[src/rtl/ls448_bus_sequencer_pkg.sv]
// ls448_seq_pkg: shared types and encodings for the sn74ls448 bus sequencer.
//   state_t          : sequencer FSM states
//   SRC_A/SRC_B/SRC_C: bit index of each source in req/gnt/one-hot vectors
//   SEL_*            : transceiver {s1,s0} select encodings
//   sel_of()         : one-hot source -> select encoding
//   gates_of()       : one-hot source + destination mask -> {ga,gb,gc} (active-low)
package ls448_seq_pkg;

    localparam int unsigned NSRC = 3;
    localparam int unsigned DSTW = 2;
    localparam int unsigned SELW = 2;

    localparam int unsigned SRC_A = 2;
    localparam int unsigned SRC_B = 1;
    localparam int unsigned SRC_C = 0;

    localparam logic [SELW-1:0] SEL_A   = 2'b00;
    localparam logic [SELW-1:0] SEL_B   = 2'b01;
    localparam logic [SELW-1:0] SEL_C   = 2'b10;
    localparam logic [SELW-1:0] SEL_OFF = 2'b11;

    typedef enum logic [1:0] {
        IDLE    = 2'd0,
        SETUP   = 2'd1,
        DRIVE   = 2'd2,
        RELEASE = 2'd3
    } state_t;

    // Select encoding for a one-hot source; an empty source maps to off.
    function automatic logic [SELW-1:0] sel_of(input logic [NSRC-1:0] src_oh);
        logic [SELW-1:0] s;
        s = SEL_OFF;
        if (src_oh[SRC_A])      s = SEL_A;
        else if (src_oh[SRC_B]) s = SEL_B;
        else if (src_oh[SRC_C]) s = SEL_C;
        return s;
    endfunction

    // Destination mask is {first other port, second other port} in A,B,C order.
    // The source's own gate is never enabled.
    function automatic logic [NSRC-1:0] gates_of(input logic [NSRC-1:0] src_oh,
                                                 input logic [DSTW-1:0] mask);
        logic [NSRC-1:0] g;
        g = '1;
        if (src_oh[SRC_A]) begin
            g[SRC_B] = ~mask[1];
            g[SRC_C] = ~mask[0];
        end else if (src_oh[SRC_B]) begin
            g[SRC_A] = ~mask[1];
            g[SRC_C] = ~mask[0];
        end else if (src_oh[SRC_C]) begin
            g[SRC_A] = ~mask[1];
            g[SRC_B] = ~mask[0];
        end
        return g;
    endfunction

endpackage

[src/rtl/ls448_bus_sequencer_if.sv]
// ls448_bus_sequencer_if: requester and transceiver-control bundle.
//   req/dst_a/dst_b/dst_c : requests and destination masks (master -> sequencer)
//   gnt/done/err/busy     : transfer status (sequencer -> master)
//   cs/s1/s0/ga/gb/gc     : sn74ls448 control pins (sequencer -> board)
// master: requester side; slave: the sequencer itself.
interface ls448_bus_sequencer_if;
    import ls448_seq_pkg::*;

    logic [NSRC-1:0] req;
    logic [DSTW-1:0] dst_a;
    logic [DSTW-1:0] dst_b;
    logic [DSTW-1:0] dst_c;
    logic [NSRC-1:0] gnt;
    logic            done;
    logic            err;
    logic            busy;
    logic            cs;
    logic            s1;
    logic            s0;
    logic            ga;
    logic            gb;
    logic            gc;

    modport master (
        output req, dst_a, dst_b, dst_c,
        input  gnt, done, err, busy, cs, s1, s0, ga, gb, gc
    );

    modport slave (
        input  req, dst_a, dst_b, dst_c,
        output gnt, done, err, busy, cs, s1, s0, ga, gb, gc
    );

endinterface

[src/rtl/ls448_bus_sequencer_rr_arb3.sv]
// rr_arb3: combinational 3-way round-robin arbiter.
//   req  in  3 : requests, bit2=A, bit1=B, bit0=C
//   last in  3 : one-hot of the most recently served source
//   pick out 3 : one-hot winner, zero when no request
// Search order starts at the source after last, cycling A -> B -> C -> A.
module rr_arb3
    import ls448_seq_pkg::*;
(
    input  logic [NSRC-1:0] req,
    input  logic [NSRC-1:0] last,
    output logic [NSRC-1:0] pick
);

    always_comb begin
        pick = '0;
        unique case (last)
            3'b100: begin
                if (req[SRC_B])      pick[SRC_B] = 1'b1;
                else if (req[SRC_C]) pick[SRC_C] = 1'b1;
                else if (req[SRC_A]) pick[SRC_A] = 1'b1;
            end
            3'b010: begin
                if (req[SRC_C])      pick[SRC_C] = 1'b1;
                else if (req[SRC_A]) pick[SRC_A] = 1'b1;
                else if (req[SRC_B]) pick[SRC_B] = 1'b1;
            end
            // last = C (reset value) and any corrupt pointer restart at A
            default: begin
                if (req[SRC_A])      pick[SRC_A] = 1'b1;
                else if (req[SRC_B]) pick[SRC_B] = 1'b1;
                else if (req[SRC_C]) pick[SRC_C] = 1'b1;
            end
        endcase
    end

endmodule

[src/rtl/ls448_bus_sequencer.sv]
// ls448_bus_sequencer: sole controller of one sn74ls448 tridirectional transceiver.
//   clk : rising-edge clock
//   rst : synchronous reset, active-high
//   bus : ls448_bus_sequencer_if.slave (requests, masks, status, transceiver pins)
// Arbitrates A/B/C round-robin, then runs SETUP -> DRIVE(HOLD) -> RELEASE.
// Every output is a register loaded from the current state, so pins trail the
// state by one cycle and select/gate changes land on separate edges.
module ls448_bus_sequencer
    import ls448_seq_pkg::*;
#(
    parameter int unsigned HOLD = 2,
    parameter int unsigned CW   = 4
) (
    input  logic                 clk,
    input  logic                 rst,
    ls448_bus_sequencer_if.slave bus
);

    state_t          state, state_d;
    logic [NSRC-1:0] last_q, last_d;
    logic [NSRC-1:0] src_q, src_d;
    logic [DSTW-1:0] mask_q, mask_d;
    logic [CW-1:0]   cnt_q, cnt_d;

    logic [NSRC-1:0] pick;
    logic [DSTW-1:0] pick_mask;

    logic            cs_q, cs_d;
    logic [SELW-1:0] sel_q, sel_d;
    logic [NSRC-1:0] g_q, g_d;
    logic [NSRC-1:0] gnt_q, gnt_d;
    logic            done_q, done_d;
    logic            err_q, err_d;
    logic            busy_q, busy_d;

    rr_arb3 u_arb (
        .req  (bus.req),
        .last (last_q),
        .pick (pick)
    );

    // Destination mask belonging to the arbitration winner.
    always_comb begin
        pick_mask = '0;
        if (pick[SRC_A])      pick_mask = bus.dst_a;
        else if (pick[SRC_B]) pick_mask = bus.dst_b;
        else if (pick[SRC_C]) pick_mask = bus.dst_c;
    end

    // State, latches, pointer and output-register next values.
    always_comb begin
        state_d = state;
        last_d  = last_q;
        src_d   = src_q;
        mask_d  = mask_q;
        cnt_d   = cnt_q;
        cs_d    = 1'b1;
        sel_d   = SEL_OFF;
        g_d     = '1;
        gnt_d   = '0;
        done_d  = 1'b0;
        err_d   = 1'b0;
        busy_d  = 1'b1;

        unique case (state)
            IDLE: begin
                busy_d = 1'b0;
                if (pick != '0) begin
                    if (pick_mask == '0) begin
                        // nothing to drive: report and skip past this source
                        err_d  = 1'b1;
                        last_d = pick;
                    end else begin
                        src_d   = pick;
                        mask_d  = pick_mask;
                        cnt_d   = '0;
                        state_d = SETUP;
                    end
                end
            end
            SETUP: begin
                cs_d    = 1'b0;
                sel_d   = sel_of(src_q);
                gnt_d   = src_q;
                state_d = DRIVE;
            end
            DRIVE: begin
                cs_d  = 1'b0;
                sel_d = sel_of(src_q);
                gnt_d = src_q;
                g_d   = gates_of(src_q, mask_q);
                if (cnt_q == CW'(HOLD - 1)) begin
                    state_d = RELEASE;
                end else begin
                    cnt_d = cnt_q + CW'(1);
                end
            end
            RELEASE: begin
                cs_d    = 1'b0;
                sel_d   = sel_of(src_q);
                gnt_d   = src_q;
                done_d  = 1'b1;
                last_d  = src_q;
                state_d = IDLE;
            end
            default: begin
                state_d = IDLE;
            end
        endcase
    end

    // State and latch registers; last = C so A wins first after reset.
    always_ff @(posedge clk) begin
        if (rst) begin
            state  <= IDLE;
            last_q <= 3'b001;
            src_q  <= '0;
            mask_q <= '0;
            cnt_q  <= '0;
        end else begin
            state  <= state_d;
            last_q <= last_d;
            src_q  <= src_d;
            mask_q <= mask_d;
            cnt_q  <= cnt_d;
        end
    end

    // Output registers.
    always_ff @(posedge clk) begin
        if (rst) begin
            cs_q   <= 1'b1;
            sel_q  <= SEL_OFF;
            g_q    <= '1;
            gnt_q  <= '0;
            done_q <= 1'b0;
            err_q  <= 1'b0;
            busy_q <= 1'b0;
        end else begin
            cs_q   <= cs_d;
            sel_q  <= sel_d;
            g_q    <= g_d;
            gnt_q  <= gnt_d;
            done_q <= done_d;
            err_q  <= err_d;
            busy_q <= busy_d;
        end
    end

    assign bus.cs   = cs_q;
    assign bus.s1   = sel_q[1];
    assign bus.s0   = sel_q[0];
    assign bus.ga   = g_q[SRC_A];
    assign bus.gb   = g_q[SRC_B];
    assign bus.gc   = g_q[SRC_C];
    assign bus.gnt  = gnt_q;
    assign bus.done = done_q;
    assign bus.err  = err_q;
    assign bus.busy = busy_q;

endmodule
[src/flat_wrapper.sv]
// flat-port wrapper written by rule: the top's interface ports become plain ports
module ls448_bus_sequencer_flat import ls448_seq_pkg::*;
#(
    parameter int unsigned HOLD = 2,
    parameter int unsigned CW   = 4
)
  (clk, rst, bus_req, bus_dst_a, bus_dst_b, bus_dst_c, bus_gnt, bus_done, bus_err, bus_busy, bus_cs, bus_s1, bus_s0, bus_ga, bus_gb, bus_gc);
  ls448_bus_sequencer_if bus_i ();
  input  logic clk;
  input  logic rst;
  input wire logic [$bits(bus_i.req)-1:0] bus_req;
  input wire logic [$bits(bus_i.dst_a)-1:0] bus_dst_a;
  input wire logic [$bits(bus_i.dst_b)-1:0] bus_dst_b;
  input wire logic [$bits(bus_i.dst_c)-1:0] bus_dst_c;
  output wire logic [$bits(bus_i.gnt)-1:0] bus_gnt;
  output wire logic [$bits(bus_i.done)-1:0] bus_done;
  output wire logic [$bits(bus_i.err)-1:0] bus_err;
  output wire logic [$bits(bus_i.busy)-1:0] bus_busy;
  output wire logic [$bits(bus_i.cs)-1:0] bus_cs;
  output wire logic [$bits(bus_i.s1)-1:0] bus_s1;
  output wire logic [$bits(bus_i.s0)-1:0] bus_s0;
  output wire logic [$bits(bus_i.ga)-1:0] bus_ga;
  output wire logic [$bits(bus_i.gb)-1:0] bus_gb;
  output wire logic [$bits(bus_i.gc)-1:0] bus_gc;
  assign bus_i.req = bus_req;
  assign bus_i.dst_a = bus_dst_a;
  assign bus_i.dst_b = bus_dst_b;
  assign bus_i.dst_c = bus_dst_c;
  assign bus_gnt = bus_i.gnt;
  assign bus_done = bus_i.done;
  assign bus_err = bus_i.err;
  assign bus_busy = bus_i.busy;
  assign bus_cs = bus_i.cs;
  assign bus_s1 = bus_i.s1;
  assign bus_s0 = bus_i.s0;
  assign bus_ga = bus_i.ga;
  assign bus_gb = bus_i.gb;
  assign bus_gc = bus_i.gc;
  ls448_bus_sequencer #(.HOLD(HOLD), .CW(CW)) u_core (.clk(clk), .rst(rst), .bus(bus_i));
endmodule
[config.mk]
export PLATFORM = ihp-sg13g2
export DESIGN_NAME = ls448_bus_sequencer_flat
export DESIGN_NICKNAME = d
export VERILOG_FILES = /design/src/rtl/ls448_bus_sequencer_pkg.sv /design/src/rtl/ls448_bus_sequencer_if.sv /design/src/rtl/ls448_bus_sequencer_rr_arb3.sv /design/src/rtl/ls448_bus_sequencer.sv /design/src/flat_wrapper.sv
export SDC_FILE = /design/constraint.sdc
export NUM_CORES = 1
export LEC_CHECK = 0
export BUFFER_PORTS_ARGS = -buffer_cell sg13g2_buf_4
export CORE_UTILIZATION = 42
export CTS_CLUSTER_SIZE = 6
export DETAILED_ROUTE_END_ITERATION = 6
export GPL_ROUTABILITY_DRIVEN = 0
export GPL_TIMING_DRIVEN = 0
export PLACE_DENSITY = 0.68
export SLEW_MARGIN = 20
export SYNTH_ARGS = -nofsm -noshare
export SYNTH_HDL_FRONTEND = slang
export SYNTH_HIERARCHICAL = 1
export SYNTH_SLANG_ARGS = --single-unit
[constraint.sdc]
create_clock -name clk -period 4.8 [get_ports clk]
set_clock_uncertainty 0.05 [all_clocks]
set_input_delay 1.2 -clock clk [delete_from_list [all_inputs] [get_ports clk]]
set_output_delay 1.2 -clock clk [all_outputs]
set_load 0.02 [all_outputs]
-- After elaboration in Yosys (flattened, before gate mapping)
Cells that the tools add are included.
- bits in registers: 26
- bits of input ports: 11
- output and inout bits: 12
- logic and storage cells: 82
- add/subtract/negate cells: 1
- equality and inequality tests: 11
- mux-type cells: 36
- bitwise logic cells: 7
- reductions and logical operators: 14
- operator list (operator ; number):
    $mux W2 ; 12
    $mux W1 ; 15
    $mux W4 ; 3
    $pmux W3 S2 ; 2
    $reduce_and A3 Y1 ; 3
    $reduce_or A3 Y1 ; 3
    $pmux W2 S4 ; 1
    $pmux W4 S2 ; 1
    $not A1 Y1 ; 7
    $mux W3 ; 2
    $ne A2 B1 Y1 const B ; 3
    $add A4 B1 Y4 const B ; 1
    $eq A2 B2 Y1 const B ; 2
    $eq A4 B1 Y1 const B ; 1
    $logic_not A2 Y1 ; 2
    $ne A2 B2 Y1 const B ; 2
    $reduce_and A4 Y1 ; 1
    $reduce_bool A2 Y1 ; 2
    $reduce_or A2 Y1 ; 2
    $eq A3 B2 Y1 const B ; 1
    $eq A3 B3 Y1 const B ; 1
    $reduce_bool A3 Y1 ; 1
    $eq A2 B1 Y1 const B ; 1

-- Depth between registers and ports, before layout
Gate-level depths: netlist of the first run.
- word-level depth: 11
- gate-level depth with buffers: 9

-- By module
The synthesis of the first run kept the hierarchy.
- modules (own cells, without submodules) (module ; times used ; cells each ; area an instance (µm²)):
    ls448_bus_sequencer ; 1 ; 110 ; 2086.4
    rr_arb3 ; 1 ; 17 ; 157.9

-- Least setup slack after synthesis of the first run
Ideal clock, no wire load.
- kind: input to register
- from: input bus_req[0]
- to: register u_core.last_q[1]
- arrival: 2.262 ns
- required time: 4.627 ns
- slack: 2.365 ns
- stages on the path: 6
- path buffers: 0
- cells stage by stage: nor2b_1 a221oi_1 a22oi_1 or4_2 a221oi_1 nor3_1
- RTL lines (element ; line ; text):
    start, declared ; flat_wrapper.sv:11 ; input wire logic [$bits(bus_i.req)-1:0] bus_req;
    $mux W1 ; ls448_bus_sequencer_rr_arb3.sv:19 ; else if (req[SRC_C]) pick[SRC_C] = 1'b1;
    $mux W1 ; ls448_bus_sequencer_rr_arb3.sv:18 ; if (req[SRC_B]) pick[SRC_B] = 1'b1;
    $pmux W3 S2 (*) ; ls448_bus_sequencer_rr_arb3.sv:16 ; unique case (last)
    via u_core.pick[2] ; ls448_bus_sequencer.sv:25 ; logic [NSRC-1:0] pick;
    $mux W2 ; ls448_bus_sequencer.sv:45 ; if (pick[SRC_A]) pick_mask = bus.dst_a;
    $logic_not A2 Y1 ; ls448_bus_sequencer.sv:69 ; if (pick_mask == '0) begin
    $ne A2 B1 Y1 (no source line) ; n/a ;
    $reduce_and A3 Y1 (no source line) (*) ; n/a ;
    end signal, assigned ; ls448_bus_sequencer.sv:122 ; last_q <= last_d;
    end, declared ; ls448_bus_sequencer.sv:20 ; logic [NSRC-1:0] last_q, last_d;
The timed path passes the listed nets; every way through them passes the cells marked *. The select of a mux whose other input is x is not followed.
A chain may end at the register's enable or synchronous reset.

-- Worst setup path in the final report of the first run
- from: input bus_req[0]
- to: register u_core.src_q[2]
- RTL lines (element ; line ; text):
    $mux W1 ; ls448_bus_sequencer_rr_arb3.sv:19 ;
    $mux W1 ; ls448_bus_sequencer_rr_arb3.sv:18 ;
    $pmux W3 S2 (*) ; ls448_bus_sequencer_rr_arb3.sv:16 ;
    via u_core.pick[2] ; ls448_bus_sequencer.sv:25 ;
    $mux W2 ; ls448_bus_sequencer.sv:45 ;
    $logic_not A2 Y1 ; ls448_bus_sequencer.sv:69 ;
    $not A1 Y1 (no source line) ; n/a ;
    $reduce_and A3 Y1 (no source line) ; n/a ;
    end signal, assigned ; ls448_bus_sequencer.sv:123 ; src_q <= src_d;
    end, declared ; ls448_bus_sequencer.sv:21 ; logic [NSRC-1:0] src_q, src_d;
The timed path passes the listed nets; every way through them passes the cells marked *.

==> impl_metrics.xml, run 1 <==
<?xml version="1.0" encoding="UTF-8"?>
<metrics>
  <group name="outcome">
    <metric name="run_status" unit="">finished, final reports clean</metric>
  </group>
  <group name="setup_path">
    <metric name="crit_path_start_kind" unit="">input pin</metric>
    <metric name="crit_path_max_cell_delay" unit="ps">420</metric>
    <metric name="timing.critical_path.to_type" unit="">flop</metric>
    <metric name="crit_slowest_cell" unit="">sg13g2_a221oi_1</metric>
    <metric name="cp_data_arrival_time" unit="ps">2620</metric>
    <metric name="critical_path.cell_chain" unit="">buf_4 &gt; nor2b_1 &gt; a221oi_1 &gt; a22oi_1 &gt; o21ai_1 &gt; buf_4 &gt; mux2_1 &gt; nor2b_1</metric>
    <metric name="critPathMaxFanout" unit="">7</metric>
    <metric name="crit_path_start" unit="">bus_req[0]</metric>
    <metric name="critical_path_class" unit="">in2reg</metric>
    <metric name="critical_path_required" unit="ps">4820</metric>
    <metric name="timing.rr.start" unit="">u_core/last_q[1]$_SDFFE_PP0P_</metric>
  </group>
  <group name="placed_design">
    <metric name="dpl.cell_count" unit="">174</metric>
    <metric name="dp_hpwl" unit="µm">3110</metric>
    <metric name="port_buffers" unit="">21</metric>
  </group>
  <group name="power_and_ir_drop">
    <metric name="power.static_leakage" unit="nW">146</metric>
    <metric name="p_per_area" unit="mW/mm²">163</metric>
    <metric name="worst_ir_drop_vdd" unit="mV">0.527</metric>
  </group>
  <group name="global_routing">
    <metric name="grt.total_usage" unit="%">4.71</metric>
    <metric name="largest_net_degree_at_the_start_of_global_routing" unit="">9</metric>
    <metric name="grt_pass1_vias" unit="">959</metric>
    <metric name="number_of_antenna_violations_at_the_first_check_in_global_routing" unit="">0</metric>
    <metric name="grt_first_pass_wirelength" unit="µm">6150</metric>
    <metric name="grt-ovfl-total" unit="">0</metric>
  </group>
  <group name="floorplanning">
    <metric name="floorplan.tapcells" unit="">0</metric>
    <metric name="placement_rows" unit="">18</metric>
    <metric name="floorplan_core_area" unit="mm²">0.00493</metric>
    <metric name="die-width" unit="µm">108</metric>
    <metric name="floorplan.initialDensity" unit="%">45.5</metric>
    <metric name="die_height" unit="µm">108</metric>
    <metric name="die-area" unit="mm²">0.0117</metric>
    <metric name="io-pin-count" unit="">23</metric>
  </group>
  <group name="clock_network">
    <metric name="clock_path_buffers" unit="">2</metric>
    <metric name="cts_tree" unit="">done</metric>
    <metric name="clkLatencyLatePin" unit="ps">190</metric>
    <metric name="cts_clock_pin_slew_for_the_worst_setup_and_hold_paths" unit="ps">40</metric>
    <metric name="post-cts-setup-buffers" unit="">0</metric>
    <metric name="clkSinkCount" unit="">26</metric>
    <metric name="cts_htree_levels" unit="">2</metric>
    <metric name="holdBufCountCts" unit="">0</metric>
    <metric name="root_buffer" unit="">sg13g2_buf_4</metric>
    <metric name="ctsResizeCount" unit="">0</metric>
    <metric name="num_cts_buffers" unit="">5</metric>
  </group>
  <group name="route">
    <metric name="routed_vias" unit="">976</metric>
    <metric name="detailroute.wirelength.metal4" unit="µm">105</metric>
    <metric name="vias_per_cell" unit="">5.39</metric>
    <metric name="dr.pass1.iters" unit="">4</metric>
    <metric name="initialDrtViolationCount" unit="">62</metric>
    <metric name="avgRoutedWirePerCell" unit="µm">21.3</metric>
    <metric name="route.final.wire_length" unit="µm">3860</metric>
    <metric name="dr.max_layer_used" unit="">Metal4</metric>
    <metric name="route.layer.metal2.wl" unit="µm">2310</metric>
    <metric name="drtAntennaViolNets" unit="">0</metric>
    <metric name="metal3_length" unit="µm">1440</metric>
    <metric name="number_of_remaining_drc_errors" unit="">0</metric>
  </group>
  <group name="synth">
    <metric name="netlist_instances" unit="">127</metric>
    <metric name="yosysWarnings" unit="">5</metric>
    <metric name="yosys_register_bits" unit="">26</metric>
    <metric name="synth.yosys.seq_area_share" unit="%">56.8</metric>
    <metric name="synth.avg_cell_area" unit="µm²">17.7</metric>
    <metric name="synthesis.area" unit="mm²">0.00224</metric>
    <metric name="synth.distinct_cells" unit="">25</metric>
  </group>
  <group name="final_layout">
    <metric name="post_layout_nonfiller_instances" unit="">181</metric>
    <metric name="num_antenna_cells" unit="">0</metric>
    <metric name="fillers" unit="">273</metric>
    <metric name="layout_commonest_cell" unit="">sg13g2_buf_4</metric>
    <metric name="area_delta_synth_final" unit="%">25.7</metric>
    <metric name="mostFrequentLayoutCells" unit="">sg13g2_buf_4 (29), sg13g2_dfrbpq_1 (26), sg13g2_tiehi (26), sg13g2_nor2_1 (14), sg13g2_nor2b_1 (11)</metric>
    <metric name="post_layout_net_count" unit="">192</metric>
    <metric name="drive_above_1_share" unit="%">17.7</metric>
  </group>
  <group name="timing">
    <metric name="final.period_utilization" unit="%">54.0</metric>
    <metric name="post-route-min-period" unit="ps">2590</metric>
    <metric name="max_slew.worst_pin.slew" unit="ps">471</metric>
    <metric name="fanout_violations" unit="">0</metric>
    <metric name="number_of_setup_violations_in_the_final_report" unit="">0</metric>
    <metric name="hold_viol_final" unit="">0</metric>
    <metric name="unrepaired_setup_endpoints_after_global_routing" unit="">no</metric>
    <metric name="fin_tns_setup" unit="ps">0</metric>
    <metric name="fmax" unit="GHz">0.386</metric>
    <metric name="slew_viol_final" unit="">0</metric>
    <metric name="maxSlewHeadroom" unit="%">81.2</metric>
  </group>
  <group name="run">
    <metric name="drv.max_cap_violation_count" unit="">0</metric>
  </group>
  <group name="worst_hold_path">
    <metric name="worst_hold_startpoint" unit="">u_core/mask_q[0]$_SDFFE_PP0P_</metric>
    <metric name="hold_class" unit="">reg2reg</metric>
  </group>
</metrics>
-- stage by stage --
stage | hold WS, ps | area [µm²] | total power [W] | utilization (%) | worst slack [ps]
floorplan | 206 | 2430 | 0.000360 | - | 2360
global placement | 219 | 2730 | 0.000378 | 55.4 | 2080
detailed placement | 222 | 2740 | 0.000381 | 55.5 | 2010
CTS | 240 | 2820 | 0.000465 | 57.2 | 2230
global route | 256 | 2820 | 0.000480 | 57.2 | 2070
finish | 238 | 2820 | 0.000461 | 57.2 | 2210
-- routing by layer --
metal	vias to the layer above	GRT usage, %
Metal5	-	0
Metal3	22	6.47
Metal4	0	0
Metal1	541	-
Metal2	413	13.3
-- critical path, delay by kind of cell --
kind / cells / cell delay (ps)
AO/OA/AOI/OAI: 3 / 900
buffers and inverters: 2 / 210
multiplexers: 1 / 160
AND/OR/NAND/NOR: 2 / 140
-- worst paths after layout --
path                                        to  slack [ps]  cells after the start
setup / recovery  u_core/src_q[2]$_SDFFE_PP0P_        2210                      8
hold / removal        u_core/g_q[0]$_SDFF_PP1_         240                      1
setup reg to reg  u_core/src_q[2]$_SDFFE_PP0P_        2920                      8
hold reg to reg       u_core/g_q[0]$_SDFF_PP1_         240                      1
-- cell families after synthesis --
logic type | Yosys count | synth area share, %
other | 1 | 0.323
and+or+nand+nor | 64 | 25.6
xor gates and xnor gates | 2 | 1.29
DFF | 26 | 56.8
buffers and inverters | 11 | 3.88
AOI/OAI and AO/OA | 20 | 9.69
muxes | 3 | 2.43
-- area by class of cell --
cell class | instances | area (µm²) | area share (%)
buffer | 3 | 43.5 | 1.54
clock buffer | 5 | 72.6 | 2.57
clock inverter | 2 | 10.9 | 0.386
inverter | 8 | 43.5 | 1.54
multi-input combinational | 89 | 876 | 31.1
sequential | 26 | 1270 | 45.1
tie | 26 | 189 | 6.69
timing repair buffer | 22 | 312 | 11.1
-- sequential cells by signal, summed over array words and instances, names as in the netlist --
register,cells
u_core/cnt_q,4
u_core/bus.busy,1
u_core/bus.err,1
u_core/mask_q,2
u_core/last_q,3
u_core/state,2
u_core/sel_q,2
u_core/bus.cs,1
u_core/src_q,3
u_core/g_q,3
u_core/bus.done,1
u_core/bus.gnt,3
-- cells in the mapped netlist --
master           count  area [µm²]
sg13g2_and2_1        4        36.3
sg13g2_nor2_1       14         102
sg13g2_mux2_1        3        54.4
sg13g2_o21ai_1       3        27.2
sg13g2_nand4_1       2        21.8
sg13g2_nand2_1      10        72.6
sg13g2_xor2_1        1        14.5
sg13g2_or2_1         4        36.3
sg13g2_or3_1         1        12.7
sg13g2_nor3_1        6        54.4
sg13g2_nor2b_2       2        25.4
sg13g2_buf_4         3        43.5
sg13g2_inv_1         8        43.5
sg13g2_nor4_1        1        10.9
sg13g2_nand3b_1      4        50.8
sg13g2_a22oi_1       5        54.2
sg13g2_or4_2         1        16.3
sg13g2_xnor2_1       1        14.5
sg13g2_nor2b_1      11        99.8
sg13g2_a221oi_1      5        72.6
sg13g2_tiehi         1        7.26
sg13g2_nand3_1       3        27.2
sg13g2_nand2b_1      1        9.07
sg13g2_a21oi_1       7        63.5
sg13g2_dfrbpq_1     26        1270
-- where the power goes --
part | switching [W] | internal [W] | total, W
Clock | 0.0000433 | 0.0000397 | 0.0000832
Sequential | 0.00000979 | 0.000306 | 0.000315
Combinational | 0.0000318 | 0.0000307 | 0.0000625
Total | 0.0000849 | 0.000376 | 0.000461
Power figures use the tool's default switching activity.
==> run 2: changes to the inputs <==
--- a/config.mk
+++ b/config.mk
@@ -5,13 +5,14 @@
 export SDC_FILE = /design/constraint.sdc
 export NUM_CORES = 1
 export LEC_CHECK = 0
+export ABC_AREA = 1
 export BUFFER_PORTS_ARGS = -buffer_cell sg13g2_buf_4
 export CORE_UTILIZATION = 42
 export CTS_CLUSTER_SIZE = 6
 export DETAILED_ROUTE_END_ITERATION = 6
 export GPL_ROUTABILITY_DRIVEN = 0
 export GPL_TIMING_DRIVEN = 0
-export PLACE_DENSITY = 0.68
+export PLACE_DENSITY = 0.7
 export SLEW_MARGIN = 20
 export SYNTH_ARGS = -nofsm -noshare
 export SYNTH_HDL_FRONTEND = slang
==> constraint.sdc (replaced) <==
create_clock -name clk -period 2.1 [get_ports clk]
set_clock_uncertainty 0.05 [all_clocks]
set_input_delay 0.525 -clock clk [delete_from_list [all_inputs] [get_ports clk]]
set_output_delay 0.525 -clock clk [all_outputs]
set_load 0.02 [all_outputs]
==> run 2 against run 1 <==
Effect of this change:
- worst hold slack improved by 22 ps
- critical path type unchanged
- non-clock buffer count increased by 3
- utilization decreased by 1.7 points
- total power increased by 150%
- global-route usage decreased by 0.12 points
- highest routed layer unchanged
- largest power group unchanged
- worst setup slack got worse by 1900 ps
- clock power increased by 130%
- combinational power increased to 3.2 times the previous value
- register-to-register slack got worse by 2600 ps
- synthesized cell count increased by 20%
==> impl_metrics.xml, run 2 <==
<?xml version="1.0" encoding="UTF-8"?>
<metrics>
  <group name="timing">
    <metric name="fanout_violations" unit="">0</metric>
    <metric name="slew_viol_final" unit="">0</metric>
    <metric name="post-route-min-period" unit="ps">1750</metric>
    <metric name="fmax" unit="GHz">0.571</metric>
    <metric name="maxSlewHeadroom" unit="%">88.3</metric>
    <metric name="hold_viol_final" unit="">0</metric>
    <metric name="max_slew.worst_pin.slew" unit="ps">294</metric>
    <metric name="unrepaired_setup_endpoints_after_global_routing" unit="">no</metric>
    <metric name="final.period_utilization" unit="%">83.4</metric>
    <metric name="hold-worst-slack" unit="ps">260</metric>
    <metric name="fin_tns_setup" unit="ps">0</metric>
    <metric name="number_of_setup_violations_in_the_final_report" unit="">0</metric>
  </group>
  <group name="route">
    <metric name="routed_vias" unit="">1032</metric>
    <metric name="number_of_remaining_drc_errors" unit="">0</metric>
    <metric name="route.final.wire_length" unit="µm">3670</metric>
    <metric name="drtAntennaViolNets" unit="">0</metric>
    <metric name="dr.pass1.iters" unit="">3</metric>
    <metric name="initialDrtViolationCount" unit="">42</metric>
    <metric name="avgRoutedWirePerCell" unit="µm">17.5</metric>
    <metric name="vias_per_cell" unit="">4.91</metric>
  </group>
  <group name="power_and_ir_drop">
    <metric name="worst_ir_drop_vdd" unit="mV">2.69</metric>
    <metric name="power.static_leakage" unit="nW">159</metric>
    <metric name="design_power_total" unit="W">0.00114</metric>
    <metric name="p_per_area" unit="mW/mm²">386</metric>
  </group>
  <group name="placed_design">
    <metric name="dp_hpwl" unit="µm">3070</metric>
    <metric name="port_buffers" unit="">22</metric>
  </group>
  <group name="worst_hold_path">
    <metric name="hold_end" unit="">u_core/mask_q[0]$_SDFFE_PP0P_</metric>
    <metric name="worst_hold_startpoint" unit="">u_core/mask_q[0]$_SDFFE_PP0P_</metric>
    <metric name="hold_class" unit="">reg2reg</metric>
    <metric name="hold_depth" unit="">2</metric>
  </group>
  <group name="clock_network">
    <metric name="cts_tree" unit="">done</metric>
    <metric name="num_cts_buffers" unit="">5</metric>
    <metric name="clkSinkCount" unit="">26</metric>
    <metric name="post-cts-setup-buffers" unit="">0</metric>
    <metric name="cts_htree_levels" unit="">2</metric>
    <metric name="root_buffer" unit="">sg13g2_buf_4</metric>
    <metric name="clock_path_buffers" unit="">2</metric>
    <metric name="cts_clock_pin_slew_for_the_worst_setup_and_hold_paths" unit="ps">50</metric>
    <metric name="holdBufCountCts" unit="">0</metric>
    <metric name="ctsResizeCount" unit="">0</metric>
    <metric name="clkLatencyLatePin" unit="ps">190</metric>
  </group>
  <group name="final_layout">
    <metric name="mostFrequentLayoutCells" unit="">sg13g2_buf_4 (27), sg13g2_dfrbpq_1 (26), sg13g2_tiehi (26), sg13g2_nand2_1 (24), sg13g2_inv_1 (19)</metric>
    <metric name="area_delta_synth_final" unit="%">25.9</metric>
    <metric name="largest_register_ff_count" unit="">4</metric>
    <metric name="num_antenna_cells" unit="">0</metric>
    <metric name="drive_above_1_share" unit="%">20.0</metric>
    <metric name="max_flop_register" unit="">u_core/cnt_q</metric>
    <metric name="final_core_util" unit="%">55.5</metric>
    <metric name="layout_commonest_cell" unit="">sg13g2_buf_4</metric>
    <metric name="post_layout_net_count" unit="">221</metric>
  </group>
  <group name="synth">
    <metric name="synth_ff_type" unit="">sg13g2_dfrbpq_1</metric>
    <metric name="post_synth_main_area_contributors" unit="">sg13g2_dfrbpq_1 (54%), sg13g2_nand2_1 (7.4%), sg13g2_a21oi_1 (5.8%)</metric>
    <metric name="synth.distinct_cells" unit="">21</metric>
    <metric name="post_synth_most_frequent_cells" unit="">sg13g2_dfrbpq_1 (26), sg13g2_nand2_1 (24), sg13g2_inv_1 (17)</metric>
    <metric name="yosys_register_bits" unit="">26</metric>
    <metric name="yosysWarnings" unit="">5</metric>
    <metric name="synth.avg_cell_area" unit="µm²">15.3</metric>
    <metric name="netlist.area_leader.share" unit="%">54.5</metric>
    <metric name="netlist_instances" unit="">153</metric>
    <metric name="synthesis.area" unit="mm²">0.00234</metric>
    <metric name="top_count_cell_post_synth" unit="">sg13g2_dfrbpq_1</metric>
    <metric name="yosys.area.top_type" unit="">sg13g2_dfrbpq_1</metric>
    <metric name="synth.yosys.seq_area_share" unit="%">54.5</metric>
  </group>
  <group name="floorplanning">
    <metric name="floorplan_core_area" unit="mm²">0.00531</metric>
    <metric name="io-pin-count" unit="">23</metric>
    <metric name="die-width" unit="µm">110</metric>
    <metric name="floorplan.initialDensity" unit="%">44.1</metric>
    <metric name="die_height" unit="µm">110</metric>
    <metric name="placement_rows" unit="">19</metric>
    <metric name="die-area" unit="mm²">0.0120</metric>
    <metric name="floorplan.tapcells" unit="">0</metric>
  </group>
  <group name="setup_path">
    <metric name="critPathMaxFanout" unit="">8</metric>
    <metric name="timing.critical_path.to_type" unit="">flop</metric>
    <metric name="worstReg2RegEnd" unit="">u_core/cnt_q[1]$_SDFFE_PP0P_</metric>
    <metric name="worst-r2r-setup-slack" unit="ps">360</metric>
    <metric name="crit_path_start_kind" unit="">input pin</metric>
    <metric name="timing.reg2reg.worst_path_depth" unit="">15</metric>
    <metric name="critical_path_class" unit="">in2reg</metric>
    <metric name="timing.rr.start" unit="">u_core/last_q[1]$_SDFFE_PP0P_</metric>
    <metric name="cp_data_arrival_time" unit="ps">1760</metric>
    <metric name="critical_path_required" unit="ps">2110</metric>
  </group>
  <group name="global_routing">
    <metric name="grt_first_pass_wirelength" unit="µm">6190</metric>
    <metric name="number_of_antenna_violations_at_the_first_check_in_global_routing" unit="">0</metric>
    <metric name="grt.total_usage" unit="%">4.59</metric>
    <metric name="grt_pass1_vias" unit="">1073</metric>
    <metric name="grt-ovfl-total" unit="">0</metric>
    <metric name="largest_net_degree_at_the_start_of_global_routing" unit="">9</metric>
  </group>
  <group name="run">
    <metric name="drv.max_cap_violation_count" unit="">0</metric>
  </group>
  <group name="outcome">
    <metric name="run_status" unit="">finished, final reports clean</metric>
  </group>
</metrics>
-- run 2: cell types whose count changed in the layout (fill, tap and decap cells not counted), sizes merged, moves of 5 or more --
cell    change
nor2b       -6
a22oi       -5
a21oi       +9
o21ai       +5
nand2      +21
inv        +12
a221oi      -5
nand3      +11
-- run 2: power breakdown --
part           switching, W  internal, W  total, W
Combinational      0.000118    0.0000833  0.000201
Sequential        0.0000213     0.000728  0.000749
Clock             0.0000967    0.0000908  0.000188
-- run 2: routing by layer --
metal	vias to the layer above	part of all wire [%]	GRT usage (%)	wire, µm
Metal3	6	45	7.37	1650
Metal1	598	-	-	-
Metal5	-	0	0	0
Metal2	428	54	11.5	1990
Metal4	0	0.74	0	27
-- run 2: layout make-up --
cell class / instances / area [µm²]
Buffer: 3 / 38.1
Clock buffer: 5 / 72.6
Clock inverter: 2 / 10.9
Fill cell: 316 / 2360
Inverter: 20 / 114
Multi-Input combinational cell: 103 / 905
Sequential cell: 26 / 1270
Tie cell: 26 / 189
Timing Repair Buffer: 25 / 341
-- run 2: worst max-delay path by stage --
stage / from / to / slack, ps / cells past startpoint
after floorplan: bus_req[2] / u_core/last_q[1]$_SDFFE_PP0P_ / 580 / 11
after global placement: bus_req[2] / u_core/last_q[1]$_SDFFE_PP0P_ / 340 / 12
after detailed placement: bus_req[2] / u_core/cnt_q[1]$_SDFFE_PP0P_ / 140 / 14
after CTS: u_core/last_q[1]$_SDFFE_PP0P_ / u_core/cnt_q[1]$_SDFFE_PP0P_ / 340 / 15
after global routing: u_core/last_q[1]$_SDFFE_PP0P_ / u_core/cnt_q[1]$_SDFFE_PP0P_ / 150 / 15
final: bus_req[2] / u_core/cnt_q[1]$_SDFFE_PP0P_ / 350 / 14
-- run 2: metrics by stage --
step | cell area (µm²) | std cells | worst slack [ps]
floorplan | 2520 | 178 | 585
global route | 2940 | 210 | 147
detailed placement | 2860 | 203 | 142
global placement | 2840 | 200 | 343
CTS | 2940 | 210 | 340
finish | 2940 | 210 | 349
-- run 2: critical path, cell delays in order --
cell and delay (ps):
sg13g2_buf_4 60, sg13g2_nand2_2 40, sg13g2_nand2_2 40, sg13g2_nor2_1 240, sg13g2_inv_2 70, sg13g2_nand3_1 50, sg13g2_nand2_1 50, sg13g2_o21ai_1 80
sg13g2_nand2_1 120, sg13g2_nand2_2 60, sg13g2_buf_8 70, sg13g2_buf_1 150, sg13g2_nand3_1 100, sg13g2_a21oi_1 90
-- run 2: cell families (layout without fill, tap and decap cells) --
| group | count (synthesis) | after routing | share of synthesized area (%) |
|---|---|---|---|
| simple gates | 79 | 79 | 29.2 |
| flops | 26 | 26 | 54.5 |
| compound gates | 24 | 24 | 9.54 |
| buf+inv | 23 | 55 | 6.52 |
| other cells | 1 | 26 | 0.310 |
==> run 3: changes to the inputs <==
--- a/config.mk
+++ b/config.mk
@@ -5,7 +5,7 @@
 export SDC_FILE = /design/constraint.sdc
 export NUM_CORES = 1
 export LEC_CHECK = 0
-export ABC_AREA = 1
+export ABC_AREA = 0
 export BUFFER_PORTS_ARGS = -buffer_cell sg13g2_buf_4
 export CORE_UTILIZATION = 42
 export CTS_CLUSTER_SIZE = 6
==> constraint.sdc (replaced) <==
create_clock -name clk -period 1.6 [get_ports clk]
set_clock_uncertainty 0.05 [all_clocks]
set_input_delay 0.4 -clock clk [delete_from_list [all_inputs] [get_ports clk]]
set_output_delay 0.4 -clock clk [all_outputs]
set_load 0.02 [all_outputs]
==> run 3 against run 2 <==
Effect of this change:
- sequential power rose by 26%
- worst hold slack worse by 22 ps
- global-route usage increased by 0.35 points
- sequential cell count is the same
- via count rose by 1.5%
- total power increased by 24%
- first-iteration DRC count rose by 67%
- combinational power rose by 9%
- wire length grew 10%
- count of clock-buffer cells in the layout unchanged
- critical endpoint is now u_core/last_q[1]$_SDFFE_PP0P_
- largest power group unchanged
- highest routed layer unchanged
==> impl_metrics.xml, run 3 (synthesis results as in run 1) <==
<?xml version="1.0" encoding="UTF-8"?>
<metrics>
  <group name="final_layout">
    <metric name="drive_above_1_share" unit="%">22.4</metric>
    <metric name="num_antenna_cells" unit="">0</metric>
    <metric name="area_delta_synth_final" unit="%">32.7</metric>
    <metric name="layout_commonest_cell" unit="">sg13g2_buf_4</metric>
    <metric name="max_flop_register" unit="">u_core/cnt_q</metric>
    <metric name="fillers" unit="">263</metric>
    <metric name="post_layout_net_count" unit="">207</metric>
    <metric name="ff_latch_area" unit="mm²">0.00128</metric>
    <metric name="largest_register_ff_count" unit="">4</metric>
    <metric name="multi_input_comb_area" unit="µm²">918</metric>
    <metric name="mostFrequentLayoutCells" unit="">sg13g2_buf_4 (29), sg13g2_tiehi (26), sg13g2_dfrbpq_1 (24), sg13g2_buf_1 (14), sg13g2_nor2_1 (13)</metric>
  </group>
  <group name="timing">
    <metric name="unrepaired_setup_endpoints_after_global_routing" unit="">yes</metric>
    <metric name="timing.final.ws_setup" unit="ps">43.7</metric>
    <metric name="fmax" unit="GHz">0.643</metric>
    <metric name="fanout_violations" unit="">0</metric>
    <metric name="hold_viol_final" unit="">0</metric>
    <metric name="max_slew.worst_pin.slew" unit="ps">241</metric>
    <metric name="fin_tns_setup" unit="ps">0</metric>
    <metric name="maxSlewHeadroom" unit="%">90.4</metric>
    <metric name="slew_viol_final" unit="">0</metric>
    <metric name="post-route-min-period" unit="ps">1560</metric>
    <metric name="final.period_utilization" unit="%">97.3</metric>
    <metric name="number_of_setup_violations_in_the_final_report" unit="">0</metric>
    <metric name="hold-worst-slack" unit="ps">239</metric>
  </group>
  <group name="route">
    <metric name="route.final.wire_length" unit="µm">4050</metric>
    <metric name="number_of_remaining_drc_errors" unit="">0</metric>
    <metric name="vias_per_cell" unit="">5.34</metric>
    <metric name="drtAntennaViolNets" unit="">0</metric>
    <metric name="routed_vias" unit="">1047</metric>
    <metric name="initialDrtViolationCount" unit="">70</metric>
    <metric name="dr.pass1.iters" unit="">4</metric>
    <metric name="avgRoutedWirePerCell" unit="µm">20.7</metric>
  </group>
  <group name="clock_network">
    <metric name="root_buffer" unit="">sg13g2_buf_4</metric>
    <metric name="clkSinkCount" unit="">26</metric>
    <metric name="cts_tree" unit="">done</metric>
    <metric name="clock_path_buffers" unit="">2</metric>
    <metric name="cts_htree_levels" unit="">2</metric>
    <metric name="holdBufCountCts" unit="">0</metric>
    <metric name="cts_clock_pin_slew_for_the_worst_setup_and_hold_paths" unit="ps">50</metric>
    <metric name="num_cts_buffers" unit="">5</metric>
    <metric name="clkLatencyLatePin" unit="ps">190</metric>
  </group>
  <group name="setup_path">
    <metric name="critical_path.cell_chain" unit="">nor2b_2 &gt; or2_1 &gt; a221oi_1 &gt; buf_2 &gt; a22oi_1 &gt; or4_2 &gt; a221oi_1 &gt; nor3_1</metric>
    <metric name="timing.critical_path.to_type" unit="">flop</metric>
    <metric name="crit_path_max_cell_delay" unit="ps">310</metric>
    <metric name="crit_path_start_kind" unit="">flop</metric>
    <metric name="critical_path_required" unit="ps">1630</metric>
    <metric name="critPathMaxFanout" unit="">5</metric>
    <metric name="critical_path_class" unit="">reg2reg</metric>
    <metric name="crit_path_frequent_cell" unit="">sg13g2_a221oi_1</metric>
    <metric name="crit_slowest_cell" unit="">sg13g2_or4_2</metric>
    <metric name="cp_data_arrival_time" unit="ps">1580</metric>
    <metric name="worst-r2r-setup-slack" unit="ps">40</metric>
  </group>
  <group name="placed_design">
    <metric name="dp_hpwl" unit="µm">3020</metric>
    <metric name="port_buffers" unit="">21</metric>
    <metric name="place_ws" unit="ps">-370</metric>
  </group>
  <group name="floorplanning">
    <metric name="die-area" unit="mm²">0.0117</metric>
    <metric name="floorplan_core_area" unit="mm²">0.00493</metric>
    <metric name="io-pin-count" unit="">23</metric>
    <metric name="floorplan.initialDensity" unit="%">45.5</metric>
    <metric name="floorplan.tapcells" unit="">0</metric>
    <metric name="die-width" unit="µm">108</metric>
    <metric name="placement_rows" unit="">18</metric>
    <metric name="die_height" unit="µm">108</metric>
  </group>
  <group name="global_routing">
    <metric name="grt_first_pass_wirelength" unit="µm">6460</metric>
    <metric name="grt.total_usage" unit="%">4.94</metric>
    <metric name="grt_pass1_vias" unit="">989</metric>
    <metric name="largest_net_degree_at_the_start_of_global_routing" unit="">9</metric>
    <metric name="number_of_antenna_violations_at_the_first_check_in_global_routing" unit="">0</metric>
    <metric name="grt-ovfl-total" unit="">0</metric>
  </group>
  <group name="worst_hold_path">
    <metric name="hold_class" unit="">reg2reg</metric>
  </group>
  <group name="run">
    <metric name="drv.max_cap_violation_count" unit="">0</metric>
  </group>
  <group name="power_and_ir_drop">
    <metric name="p_per_area" unit="mW/mm²">474</metric>
    <metric name="worst_ir_drop_vdd" unit="mV">5.02</metric>
    <metric name="power.static_leakage" unit="nW">139</metric>
  </group>
  <group name="outcome">
    <metric name="run_status" unit="">finished, final reports clean</metric>
  </group>
</metrics>
[run 3: cell types whose count changed in the layout (fill, tap and decap cells not counted), moves of 6 or more]
| cell | change |
|---|---|
| sg13g2_nand3_1 | -11 |
| sg13g2_a21oi_1 | -9 |
| sg13g2_nand2_2 | -7 |
| sg13g2_buf_1 | +9 |
| sg13g2_nand2_1 | -14 |
| sg13g2_nor2b_2 | +6 |
| sg13g2_inv_1 | -9 |
[run 3: cell type report]
type / instances / area share (%)
plain buffers: 3 / 1.46
flip-flops and latches: 26 / 42.9
clock buffers: 5 / 2.44
tie cells: 26 / 6.33
multi-input cells: 89 / 30.8
inverters: 8 / 1.46
clock inverters: 2 / 0.365
repair buffers: 37 / 14.3
[run 3: where the power goes]
part           total, W  switching, W  internal, W
Clock          0.000247      0.000128     0.000119
Combinational  0.000219      0.000108     0.000111
Sequential     0.000947     0.0000289     0.000918
Total           0.00141      0.000265      0.00115
[run 3: metal layers]
metal / up-vias / track usage (%) / routed length, µm
Metal5: - / 0 / 0
Metal4: 0 / 0 / 169
Metal3: 31 / 6.86 / 1510
Metal2: 443 / 13.8 / 2380
Metal1: 573 / - / -
[run 3: final timing paths]
check / from / endpoint / cells after the start
worst max-delay path: u_core/last_q[2]$_SDFFE_PP0P_ / u_core/last_q[1]$_SDFFE_PP0P_ / 8
worst min-delay path: u_core/mask_q[0]$_SDFFE_PP0P_ / u_core/g_q[0]$_SDFF_PP1_ / 1
worst max register to register: u_core/last_q[2]$_SDFFE_PP0P_ / u_core/last_q[1]$_SDFFE_PP0P_ / 8
worst min register to register: u_core/mask_q[0]$_SDFFE_PP0P_ / u_core/g_q[0]$_SDFF_PP1_ / 1
[run 3: per-stage QoR]
| stage | cell area [µm²] | instances | total power [W] | utilization [%] |
|---|---|---|---|---|
| 3_5_place_dp | 2740 | 174 | 0.00114 | 55.5 |
| 4_1_cts | 2840 | 183 | 0.00140 | 57.7 |
| 5_1_grt | 2980 | 196 | 0.00148 | 60.4 |
| 6_report | 2980 | 196 | 0.00141 | 60.4 |
| 2_1_floorplan | 2430 | 152 | 0.00108 | - |
| 3_3_place_gp | 2730 | 173 | 0.00113 | 55.4 |
[run 3: repair_timing]
action | CTS | global route
pin swaps | 1 | 10
setup endpoints to repair | 11 | 10
resized for setup | 2 | 8
setup buffers | 2 | 13
cloned | 0 | 0
[run 3: critical path, delay by kind of cell, from the launching register on]
family | cells | cell delay [ps]
AND/OR/NAND/NOR | 4 | 580
buffers and inverters | 1 | 130
flip-flops | 1 | 200
AO/OA/AOI/OAI | 3 | 470
